==> src/rtl/frame_sequencer.sv <==
// -----------------------------------------------------------------------------
// frame_sequencer
//
// Front-end controller for the CNN inference core. A single valid/ready byte
// stream is split per frame into a weight-load phase (core_mode_o=1) and a
// data-load phase (core_mode_o=0). The core's result strobe is then forwarded
// with a timeout guard. The weight phase is skipped on request when a complete
// weight set is already resident in the core.
//
// Ports:
//   clk_i, rst_n_i        clock (rising edge), async active-low reset
//   start_i, reuse_w_i    frame request pulse (IDLE only), skip-weights request
//   abort_i               synchronous return to IDLE, highest priority
//   s_vld_i, s_data_i     stream byte in
//   s_rdy_o               stream ready (state decode gated by !abort_i)
//   core_mode_o           1 = weight RAM, 0 = data RAM
//   core_ram_en_o         core RAM write strobe
//   core_din_o            core write byte
//   core_out_flag_i       core result strobe
//   core_dout_i           core result byte
//   res_vld_o, res_data_o forwarded result (one-cycle pulse)
//   busy_o                state is not IDLE
//   done_o                one-cycle frame completion pulse
//   err_timeout_o         sticky drain timeout, cleared by start_i
//   w_valid_o             complete weight set is loaded in the core
//   frame_cnt_o           completed frame count, wraps
// -----------------------------------------------------------------------------
module frame_sequencer #(
  parameter int N_WEIGHT  = 54,
  parameter int N_DATA    = 64,
  parameter int N_RES     = 1,
  parameter int DRAIN_MAX = 255
) (
  input  logic       clk_i,
  input  logic       rst_n_i,
  input  logic       start_i,
  input  logic       reuse_w_i,
  input  logic       abort_i,
  input  logic       s_vld_i,
  input  logic [7:0] s_data_i,
  output logic       s_rdy_o,
  output logic       core_mode_o,
  output logic       core_ram_en_o,
  output logic [7:0] core_din_o,
  input  logic       core_out_flag_i,
  input  logic [7:0] core_dout_i,
  output logic       res_vld_o,
  output logic [7:0] res_data_o,
  output logic       busy_o,
  output logic       done_o,
  output logic       err_timeout_o,
  output logic       w_valid_o,
  output logic [7:0] frame_cnt_o
);

  localparam int CNT_MAX = (N_WEIGHT > N_DATA) ? N_WEIGHT : N_DATA;
  localparam int CNT_W   = $clog2(CNT_MAX);
  localparam int TIMER_W = $clog2(DRAIN_MAX + 1);
  localparam int RES_W   = $clog2(N_RES + 1);

  typedef enum logic [2:0] {
    ST_IDLE   = 3'd0,
    ST_LOAD_W = 3'd1,
    ST_LOAD_D = 3'd2,
    ST_DRAIN  = 3'd3,
    ST_DONE   = 3'd4
  } state_e;

  state_e             state_q;
  logic [CNT_W-1:0]   byte_cnt_q;
  logic [TIMER_W-1:0] timer_q;
  logic [RES_W-1:0]   res_cnt_q;
  logic               core_mode_q;
  logic               core_ram_en_q;
  logic [7:0]         core_din_q;
  logic               res_vld_q;
  logic [7:0]         res_data_q;
  logic               busy_q;
  logic               done_q;
  logic               err_timeout_q;
  logic               w_valid_q;
  logic [7:0]         frame_cnt_q;

  logic rdy_s;
  logic accept_s;

  // Ready depends on state and abort only, never on s_vld_i.
  assign rdy_s    = ((state_q == ST_LOAD_W) || (state_q == ST_LOAD_D)) && !abort_i;
  assign accept_s = s_vld_i && rdy_s;

  // Frame FSM with all counters and registered outputs.
  always_ff @(posedge clk_i or negedge rst_n_i) begin
    if (!rst_n_i) begin
      state_q       <= ST_IDLE;
      byte_cnt_q    <= '0;
      timer_q       <= '0;
      res_cnt_q     <= '0;
      core_mode_q   <= 1'b0;
      core_ram_en_q <= 1'b0;
      core_din_q    <= 8'h00;
      res_vld_q     <= 1'b0;
      res_data_q    <= 8'h00;
      busy_q        <= 1'b0;
      done_q        <= 1'b0;
      err_timeout_q <= 1'b0;
      w_valid_q     <= 1'b0;
      frame_cnt_q   <= 8'h00;
    end else begin
      // The write strobe trails its accepted byte by one cycle; mode and data
      // are updated together with it so they always qualify the same strobe.
      core_ram_en_q <= accept_s;
      res_vld_q     <= 1'b0;
      done_q        <= 1'b0;
      if (accept_s) begin
        core_din_q  <= s_data_i;
        core_mode_q <= (state_q == ST_LOAD_W);
      end

      if (abort_i) begin
        // w_valid_q is untouched: it was already cleared on LOAD_W entry,
        // and a completed weight set survives an abort in LOAD_D/DRAIN.
        state_q <= ST_IDLE;
        busy_q  <= 1'b0;
      end else begin
        case (state_q)
          ST_IDLE: begin
            if (start_i) begin
              err_timeout_q <= 1'b0;
              byte_cnt_q    <= '0;
              busy_q        <= 1'b1;
              if (reuse_w_i && w_valid_q) begin
                state_q <= ST_LOAD_D;
              end else begin
                state_q   <= ST_LOAD_W;
                w_valid_q <= 1'b0;
              end
            end
          end
          ST_LOAD_W: begin
            if (accept_s) begin
              if (byte_cnt_q == CNT_W'(N_WEIGHT - 1)) begin
                byte_cnt_q <= '0;
                w_valid_q  <= 1'b1;
                state_q    <= ST_LOAD_D;
              end else begin
                byte_cnt_q <= byte_cnt_q + 1'b1;
              end
            end
          end
          ST_LOAD_D: begin
            // A result strobe here (including the exit cycle) is ignored.
            if (accept_s) begin
              if (byte_cnt_q == CNT_W'(N_DATA - 1)) begin
                byte_cnt_q <= '0;
                timer_q    <= '0;
                res_cnt_q  <= '0;
                state_q    <= ST_DRAIN;
              end else begin
                byte_cnt_q <= byte_cnt_q + 1'b1;
              end
            end
          end
          ST_DRAIN: begin
            if (core_out_flag_i) begin
              res_vld_q  <= 1'b1;
              res_data_q <= core_dout_i;
            end
            // Final result is checked before the timeout so a result in the
            // last allowed cycle wins.
            if (core_out_flag_i && (res_cnt_q == RES_W'(N_RES - 1))) begin
              res_cnt_q   <= res_cnt_q + 1'b1;
              done_q      <= 1'b1;
              frame_cnt_q <= frame_cnt_q + 8'd1;
              state_q     <= ST_DONE;
            end else if (timer_q == TIMER_W'(DRAIN_MAX - 1)) begin
              timer_q       <= TIMER_W'(DRAIN_MAX);
              err_timeout_q <= 1'b1;
              busy_q        <= 1'b0;
              state_q       <= ST_IDLE;
            end else begin
              timer_q <= timer_q + 1'b1;
              if (core_out_flag_i) begin
                res_cnt_q <= res_cnt_q + 1'b1;
              end
            end
          end
          ST_DONE: begin
            busy_q  <= 1'b0;
            state_q <= ST_IDLE;
          end
          default: begin
            busy_q  <= 1'b0;
            state_q <= ST_IDLE;
          end
        endcase
      end
    end
  end

  assign s_rdy_o       = rdy_s;
  assign core_mode_o   = core_mode_q;
  assign core_ram_en_o = core_ram_en_q;
  assign core_din_o    = core_din_q;
  assign res_vld_o     = res_vld_q;
  assign res_data_o    = res_data_q;
  assign busy_o        = busy_q;
  assign done_o        = done_q;
  assign err_timeout_o = err_timeout_q;
  assign w_valid_o     = w_valid_q;
  assign frame_cnt_o   = frame_cnt_q;

endmodule

==> config.mk <==
export PLATFORM = asap7
export DESIGN_NAME = frame_sequencer
export DESIGN_NICKNAME = d
export VERILOG_FILES = /design/src/rtl/frame_sequencer.sv
export SDC_FILE = /design/constraint.sdc
export NUM_CORES = 1
export LEC_CHECK = 0
export ABC_AREA = 0
export BUFFER_PORTS_ARGS = -buffer_cell BUFx4_ASAP7_75t_R
export CAP_MARGIN = 30
export CELL_PAD_IN_SITES_DETAIL_PLACEMENT = 1
export CELL_PAD_IN_SITES_GLOBAL_PLACEMENT = 2
export CORE_MARGIN = 1
export CORE_UTILIZATION = 30
export CORNER = BC
export DETAILED_ROUTE_END_ITERATION = 16
export PLACE_DENSITY_LB_ADDON = 0.05
export SLEW_MARGIN = 5
export SYNTH_ARGS = -nofsm -noshare
export SYNTH_HDL_FRONTEND = slang
export SYNTH_SLANG_ARGS = --single-unit
==> constraint.sdc <==
# times in ps, capacitances in fF
create_clock -name clk_i -period 390 [get_ports clk_i]
set_input_delay 58.5 -clock clk_i [delete_from_list [all_inputs] [get_ports clk_i]]
set_output_delay 58.5 -clock clk_i [all_outputs]
set_load 1 [all_outputs]
==> results.md, run 1 <==
Pwr
* 16800 nW/um2 — areal power density over the cells
* 24.2 nW — LEAKAGE
* 823 uW — overall power
* 3260 uV — Max rail drop VDD

Critical path
* state_q[0]$_DFFE_PN0P_ — startpoint of the most critical setup path
* reg2reg — CP Class
* 5 — R2R cell count
* 12 — maximum fanout along the worst path
* 115 ps — R2R Setup Slk
* 309 ps — Arr. time, crit path
* byte_cnt_q[5]$_DFFE_PN0P_ — Worst R2R End
* state_q[0]$_DFFE_PN0P_ — source of the worst register-to-register timing path
* flop — crit end category
* flop — launching element type of the critical path
* 424 ps — worst endpoint required time

Clock tree
* BUFx4_ASAP7_75t_R — cell at the root of the clock tree
* 2 — H-tree depth
* 21 ps — clock edge transition at the registers on the reported setup and hold paths
* 45 ps — clock latency at the later pin of the worst-skew pair
* done — clock tree from TritonCTS
* 0 — post-cts hold buffer count
* 49 — # clock sinks
* 0 — Resized cells post-CTS
* 0 — post-CTS repair timing setup buffer count
* 2 — maximum root-to-sink buffer count
* 5 — TritonCTS Buffers

STA
* 2.70 ps — worst clock skew
* no — RSZ-0062 raised after global routing
* 25.2 ps — worst hold-check slack
* 70.4% — ratio of final minimum period to clock period
* 3640 MHz — maximum clock rate
* 115 ps — final setup slack of the worst path
* 275 ps — time the worst path needs with I/O delays and setup
* 0 ps — aggregate negative setup slack
* 110 ps — slew of the pin with the lowest slew margin
* 0 — final setup fails
* 0 — number of failing hold endpoints at the final stage
* 0 — final number of max-transition violations
* 65.7% — Max-Slew Margin vs Limit

Floorplan
* 41 — standard-cell row count
* 126 um2 — area of the core region
* 31.1% — Initial Utilization
* 13.4 um — die outline width
* 180 um2 — Die Outline Area
* 55 — number of top-level design ports
* 13.4 um — Die Ht

Route
* 1.83 um — DR WL/cell
* 0 — post-detailed-route count of antenna-violating nets
* 2770 — overall via count from detail_route
* 5.97 — post-detailed-route via-to-cell ratio
* 4 — 1st-pass router iterations
* 0 — detailed-route DRC error count
* 850 um — Detailed Route WL
* 47 — number of DRC markers after the initial detailed-route iteration

Final layout
* 464 — final non-filler cell total
* 0 — number of antenna diodes
* 38.9% — Util after Layout
* BUFx4_ASAP7_75t_R — most common library cell in the layout ignoring fill and taps
* 48.9 um2 — final design area excluding fillers
* 25.3% — synth-to-layout area growth
* 59 x BUFx4_ASAP7_75t_R, 56 x INVx1_ASAP7_75t_R, 49 x DFFASRHQNx1_ASAP7_75t_R, 49 x TIEHIx1_ASAP7_75t_R, 26 x AO21x1_ASAP7_75t_R — most frequent cells in the layout
* 17.0 um2 — footprint of the multi-input gates
* 404 — # nets final
* 18.6 um2 — FF/Latch Area
* 28.8% — proportion of layout cells with a drive suffix above 1
* 797 — number of filler instances in the final layout

Global route
* 50 — maximum number of pins on one net before global-route repair
* 2659 — via count of the first global-routing pass
* 0 — remaining global-route overflow
* 6.03% — All-Layer GR Usage
* 1350 um — first-pass GRT wire length

Logic synthesis
* 49 — post-synthesis sequential element count
* 1 — number of synthesis warnings
* 282 — gate count after technology mapping
* DFFASRHQNx1_ASAP7_75t_R — Main synth FF type
* 47.6% — Seq/Total Area, Yosys
* 100% — Synth async-reset ratio
* 39.0 um2 — mapped cell area
* 35 — unique cell type count in the Yosys netlist
* 0.138 um2 — post-synthesis average cell area

Placement
* 456 — count of placed standard cells including taps
* 54 — number of I/O port buffers
* 116 ps — worst setup slack after placement
* 48.1 um2 — placed standard-cell area
* 0.525 — final weighted congestion in routability-driven placement
* 622 um — post-detail-place hpwl

Job
* 0 — max cap viols

Outcome
* completed — result of the run

Min path
* in2async — kind of path behind the tightest hold check

==> area by class of cell <==
class | instances | share of cell area [%]
timing repair buffer | 54 | 11.3
tie | 49 | 4.39
multi-input combinational | 165 | 34.8
clock inverter | 2 | 0.358
tap | 82 | 4.89
sequential | 49 | 38.0
clock buffer | 6 | 1.19
inverter | 57 | 5.13
==> synth_stat cells (4+ instances only) <==
cell type	number	area share, %
AND2x2_ASAP7_75t_R	20	4.5
AND3x1_ASAP7_75t_R	4	0.90
AO21x1_ASAP7_75t_R	26	5.8
AOI21x1_ASAP7_75t_R	4	1.2
BUFx2_ASAP7_75t_R	7	1.3
DFFASRHQNx1_ASAP7_75t_R	49	48
INVx1_ASAP7_75t_R	56	6.3
NAND2x1_ASAP7_75t_R	17	3.8
NOR2x1_ASAP7_75t_R	16	3.6
OA211x2_ASAP7_75t_R	4	1.2
OA21x2_ASAP7_75t_R	8	2.1
OAI21x1_ASAP7_75t_R	7	2.1
OR2x2_ASAP7_75t_R	6	1.3
OR3x1_ASAP7_75t_R	9	2.0
OR4x1_ASAP7_75t_R	12	3.1
OR5x1_ASAP7_75t_R	5	1.5
XNOR2x2_ASAP7_75t_R	6	2.5
==> worst max-delay path: stages, from the launching register on <==
cell	delay [ps]
DFFASRHQNx1_ASAP7_75t_R	75
XNOR2x2_ASAP7_75t_R	36
OR4x1_ASAP7_75t_R	54
AOI22x1_ASAP7_75t_R	45
AND5x1_ASAP7_75t_R	36
AO221x1_ASAP7_75t_R	16
==> cell families (layout without fill, tap and decap cells) <==
group | count (synthesis) | count (layout) | share of synthesized area (%)
AND/OR/NAND/NOR | 97 | 97 | 23.4
buffers and inverters | 67 | 119 | 8.71
AO/OA/AOI/OAI | 61 | 61 | 17.2
flip-flops | 49 | 49 | 47.6
XOR/XNOR | 7 | 7 | 2.92
other | 1 | 49 | 0.112
==> worst max-delay path by stage <==
| stage | endpoint | depth (start not counted) |
|---|---|---|
| after detailed placement | byte_cnt_q[5]$_DFFE_PN0P_ | 5 |
| after CTS | byte_cnt_q[5]$_DFFE_PN0P_ | 5 |
| after floorplan | byte_cnt_q[5]$_DFFE_PN0P_ | 6 |
| after global routing | byte_cnt_q[5]$_DFFE_PN0P_ | 5 |
| final | byte_cnt_q[5]$_DFFE_PN0P_ | 5 |
| after global placement | byte_cnt_q[5]$_DFFE_PN0P_ | 5 |
==> power breakdown <==
part,switching (mW),internal (mW)
Sequential,0.0631,0.258
Clock,0.0664,0.0376
Combinational,0.181,0.217
==> state kept, by name, summed over array words and instances, names as in the netlist <==
signal / count
state_q: 3
res_data_o: 8
w_valid_o: 1
byte_cnt_q: 6
core_ram_en_o: 1
done_o: 1
core_din_o: 8
frame_cnt_o: 8
res_cnt_q: 1
res_vld_o: 1
busy_o: 1
err_timeout_o: 1
core_mode_o: 1
timer_q: 8
==> metal layers <==
layer | share of wire [%] | vias to the layer above | track usage (%) | routed length (um)
M6 | 0 | 0 | 0 | 0
M1 | - | 1069 | - | -
M7 | 0 | - | 0 | 0
M5 | 4.5 | 0 | 2.56 | 38
M3 | 46 | 107 | 11.3 | 392
M4 | 5.4 | 37 | 1.67 | 46
M2 | 44 | 1557 | 14.1 | 372
Power figures use the tool's default switching activity.
==> inputs of run 2 (changes only) <==
clock period = 230 ps   (was 390 ps; I/O delays follow)
==> results.md, run 2 (synthesized netlist as in run 1, its figures left out) <==
Outcome
* completed — result of the run, unchanged

Floorplan
* 31.1% — Initial Utilization, unchanged
* 55 — number of top-level design ports, unchanged
* 41 — standard-cell row count, unchanged
* 13.4 um — die outline width, unchanged
* 126 um2 — area of the core region, unchanged
* 180 um2 — Die Outline Area, unchanged
* 13.4 um — Die Ht, unchanged

Pwr
* 1.45 mW — overall power, was 823 uW
* 28800 nW/um2 — areal power density over the cells, was 16800 nW/um2
* 13.6% — clock share of power, was 12.6%
* 36.4% — part of the total power dissipated in sequential elements, was 39.0%
* 36.4% — switching portion of total power, was 37.7%
* 50.0% — power share of the combinational group, was 48.3%
* 529 uW — Switching Power, was 310 uW
* 26.4 nW — LEAKAGE, was 24.2 nW
* 5590 uV — Max rail drop VDD, was 3260 uV
* 923 uW — Internal Dissipation, was 513 uW

Clock tree
* 2 — H-tree depth, unchanged
* BUFx4_ASAP7_75t_R — cell at the root of the clock tree, unchanged
* 0 — Resized cells post-CTS, unchanged
* 45 ps — clock latency at the later pin of the worst-skew pair, about the same
* 49 — # clock sinks, unchanged
* 0 — post-cts hold buffer count, unchanged
* 0 — post-CTS repair timing setup buffer count, unchanged
* 2 — maximum root-to-sink buffer count, unchanged
* done — clock tree from TritonCTS, unchanged
* 5 — TritonCTS Buffers, unchanged
* 22 ps — clock edge transition at the registers on the reported setup and hold paths, was 21 ps

Final layout
* 59 x BUFx4_ASAP7_75t_R, 56 x INVx1_ASAP7_75t_R, 49 x DFFASRHQNx1_ASAP7_75t_R, 49 x TIEHIx1_ASAP7_75t_R, 26 x AO21x1_ASAP7_75t_R — most frequent cells in the layout, unchanged
* 420 — # nets final, was 404
* 480 — final non-filler cell total, was 464
* 50.4 um2 — final design area excluding fillers, was 48.9 um2
* 0 — number of antenna diodes, unchanged
* 31.7% — proportion of layout cells with a drive suffix above 1, was 28.8%
* BUFx4_ASAP7_75t_R — most common library cell in the layout ignoring fill and taps, unchanged
* 29.2% — synth-to-layout area growth, was 25.3%

Placement
* 635 um — post-detail-place hpwl, was 622 um
* 54 — number of I/O port buffers, unchanged
* 49.5 um2 — placed standard-cell area, was 48.1 um2
* 472 — count of placed standard cells including taps, was 456
* 0.520 — final weighted congestion in routability-driven placement, was 0.525

Route
* 0 — post-detailed-route count of antenna-violating nets, unchanged
* 5.91 — post-detailed-route via-to-cell ratio, was 5.97
* 2836 — overall via count from detail_route, was 2770
* 1.79 um — DR WL/cell, was 1.83 um
* 87 — number of DRC markers after the initial detailed-route iteration, was 47
* 2 — 1st-pass router iterations, was 4
* 0 — detailed-route DRC error count, unchanged
* 858 um — Detailed Route WL, was 850 um

Job
* 0 — max cap viols, unchanged

Critical path
* primary output — crit end category, was flop
* flop — launching element type of the critical path, unchanged
* 6 — maximum fanout along the worst path, was 12
* 187 ps — Arr. time, crit path, was 309 ps
* 53 ps — biggest cell delay along the critical path, was 75 ps
* 196 ps — worst endpoint required time, was 424 ps
* flip-flops — family with the most delay on the worst path, was simple AND/OR/NAND/NOR gates
* reg2out — CP Class, was reg2reg
* 2 — number of buffers and inverters on the critical path, was 0
* DFFASRHQNx1_ASAP7_75t_R — slowest stage cell on the critical path, unchanged
* BUFx3 -> NAND2x1 -> NOR2x1 -> BUFx4 — cell chain of the critical path, was XNOR2x2 -> OR4x1 -> AOI22x1 -> AND5x1 -> AO221x1

STA
* 112 ps — slew of the pin with the lowest slew margin, was 110 ps
* 221 ps — time the worst path needs with I/O delays and setup
* 96.3% — ratio of final minimum period to clock period
* 4520 MHz — maximum clock rate
* 65.0% — Max-Slew Margin vs Limit, was 65.7%
* 0 — final number of max-transition violations, unchanged
* 0 — final setup fails, unchanged
* no — RSZ-0062 raised after global routing, unchanged
* 3.19 ps — worst clock skew, was 2.70 ps
* 0 — number of failing hold endpoints at the final stage, unchanged
* 0 ps — aggregate negative setup slack, unchanged

Global route
* 2768 — via count of the first global-routing pass, was 2659
* 0 — remaining global-route overflow, unchanged
* 1380 um — first-pass GRT wire length, was 1350 um
* 50 — maximum number of pins on one net before global-route repair, unchanged
* 6.02% — All-Layer GR Usage, was 6.03%

Min path
* in2async — kind of path behind the tightest hold check, unchanged

-- run 2: cell types whose count changed in the layout (fill, tap and decap cells not counted) --
cell                previous run  this run
BUFx12_ASAP7_75t_R             0         1
BUFx2_ASAP7_75t_R              1         0
BUFx3_ASAP7_75t_R              0        16
INVx3_ASAP7_75t_R              0         2
INVx4_ASAP7_75t_R              2         0
-- run 2: worst register-to-register path, stage delays in order (launching register included) --
cell and delay, ps:
DFFASRHQNx1_ASAP7_75t_R 57, XNOR2x2_ASAP7_75t_R 32, OR4x1_ASAP7_75t_R 34, AOI22x1_ASAP7_75t_R 27, BUFx3_ASAP7_75t_R 22, AND4x1_ASAP7_75t_R 21, AO21x1_ASAP7_75t_R 12
-- run 2: layout make-up --
class	count	area, um2
clock buffer	6	0.744
multi-input combinational	165	17.0
clock inverter	2	0.146
sequential	49	18.6
inverter	57	2.51
tap	82	2.39
fill	801	75.1
timing repair buffer	70	6.91
tie	49	2.14
-- run 2: path summary, 6_finish.rpt --
check,startpoint,endpoint,slack (ps),cells after the start
worst min-delay path,rst_n_i,timer_q[3]$_DFFE_PN0P_,0.9,1
worst max register to register,state_q[1]$_DFFE_PN0P_,state_q[0]$_DFFE_PN0P_,16,6
worst min register to register,core_mode_o$_DFFE_PN0P_,core_mode_o$_DFFE_PN0P_,38,1
max in group asynchronous,rst_n_i,core_din_o[7]$_DFFE_PN0P_,195,1
min in group clk_i,s_data_i[5],core_din_o[5]$_DFFE_PN0P_,7,2
worst max-delay path,state_q[2]$_DFFE_PN0P_,s_rdy_o,9,4
-- run 2: power groups by stage --
stage               clock, mW  combinational, mW  sequential (mW)
finish                  0.197              0.725            0.529
CTS                     0.205              0.733            0.530
detailed placement          0              0.730            0.539
global route            0.212              0.765            0.538
floorplan                   0              0.524            0.519
global placement            0              0.727            0.538
-- run 2: layer usage --
| metal | wire (um) | global-route usage, % | vias up | part of all wire [%] |
|---|---|---|---|---|
| M7 | 0 | 0 | - | 0 |
| M4 | 46 | 1.65 | 36 | 5.4 |
| M2 | 379 | 14.2 | 1607 | 44 |
| M3 | 398 | 11.6 | 92 | 46 |
| M1 | - | - | 1101 | - |
| M5 | 34 | 2.03 | 0 | 4.0 |
| M6 | 0 | 0 | 0 | 0 |
-- run 2: stage by stage --
stage,setup WS [ps],utilization [%],hold slack (ps)
after CTS,6.45,40.2,4.19
final,8.56,40.2,0.932
after global routing,1.04,40.2,2.95
after detailed placement,18.7,39.4,38.4
after global placement,19.0,39.4,38.7
after floorplan,15.3,-,17.6
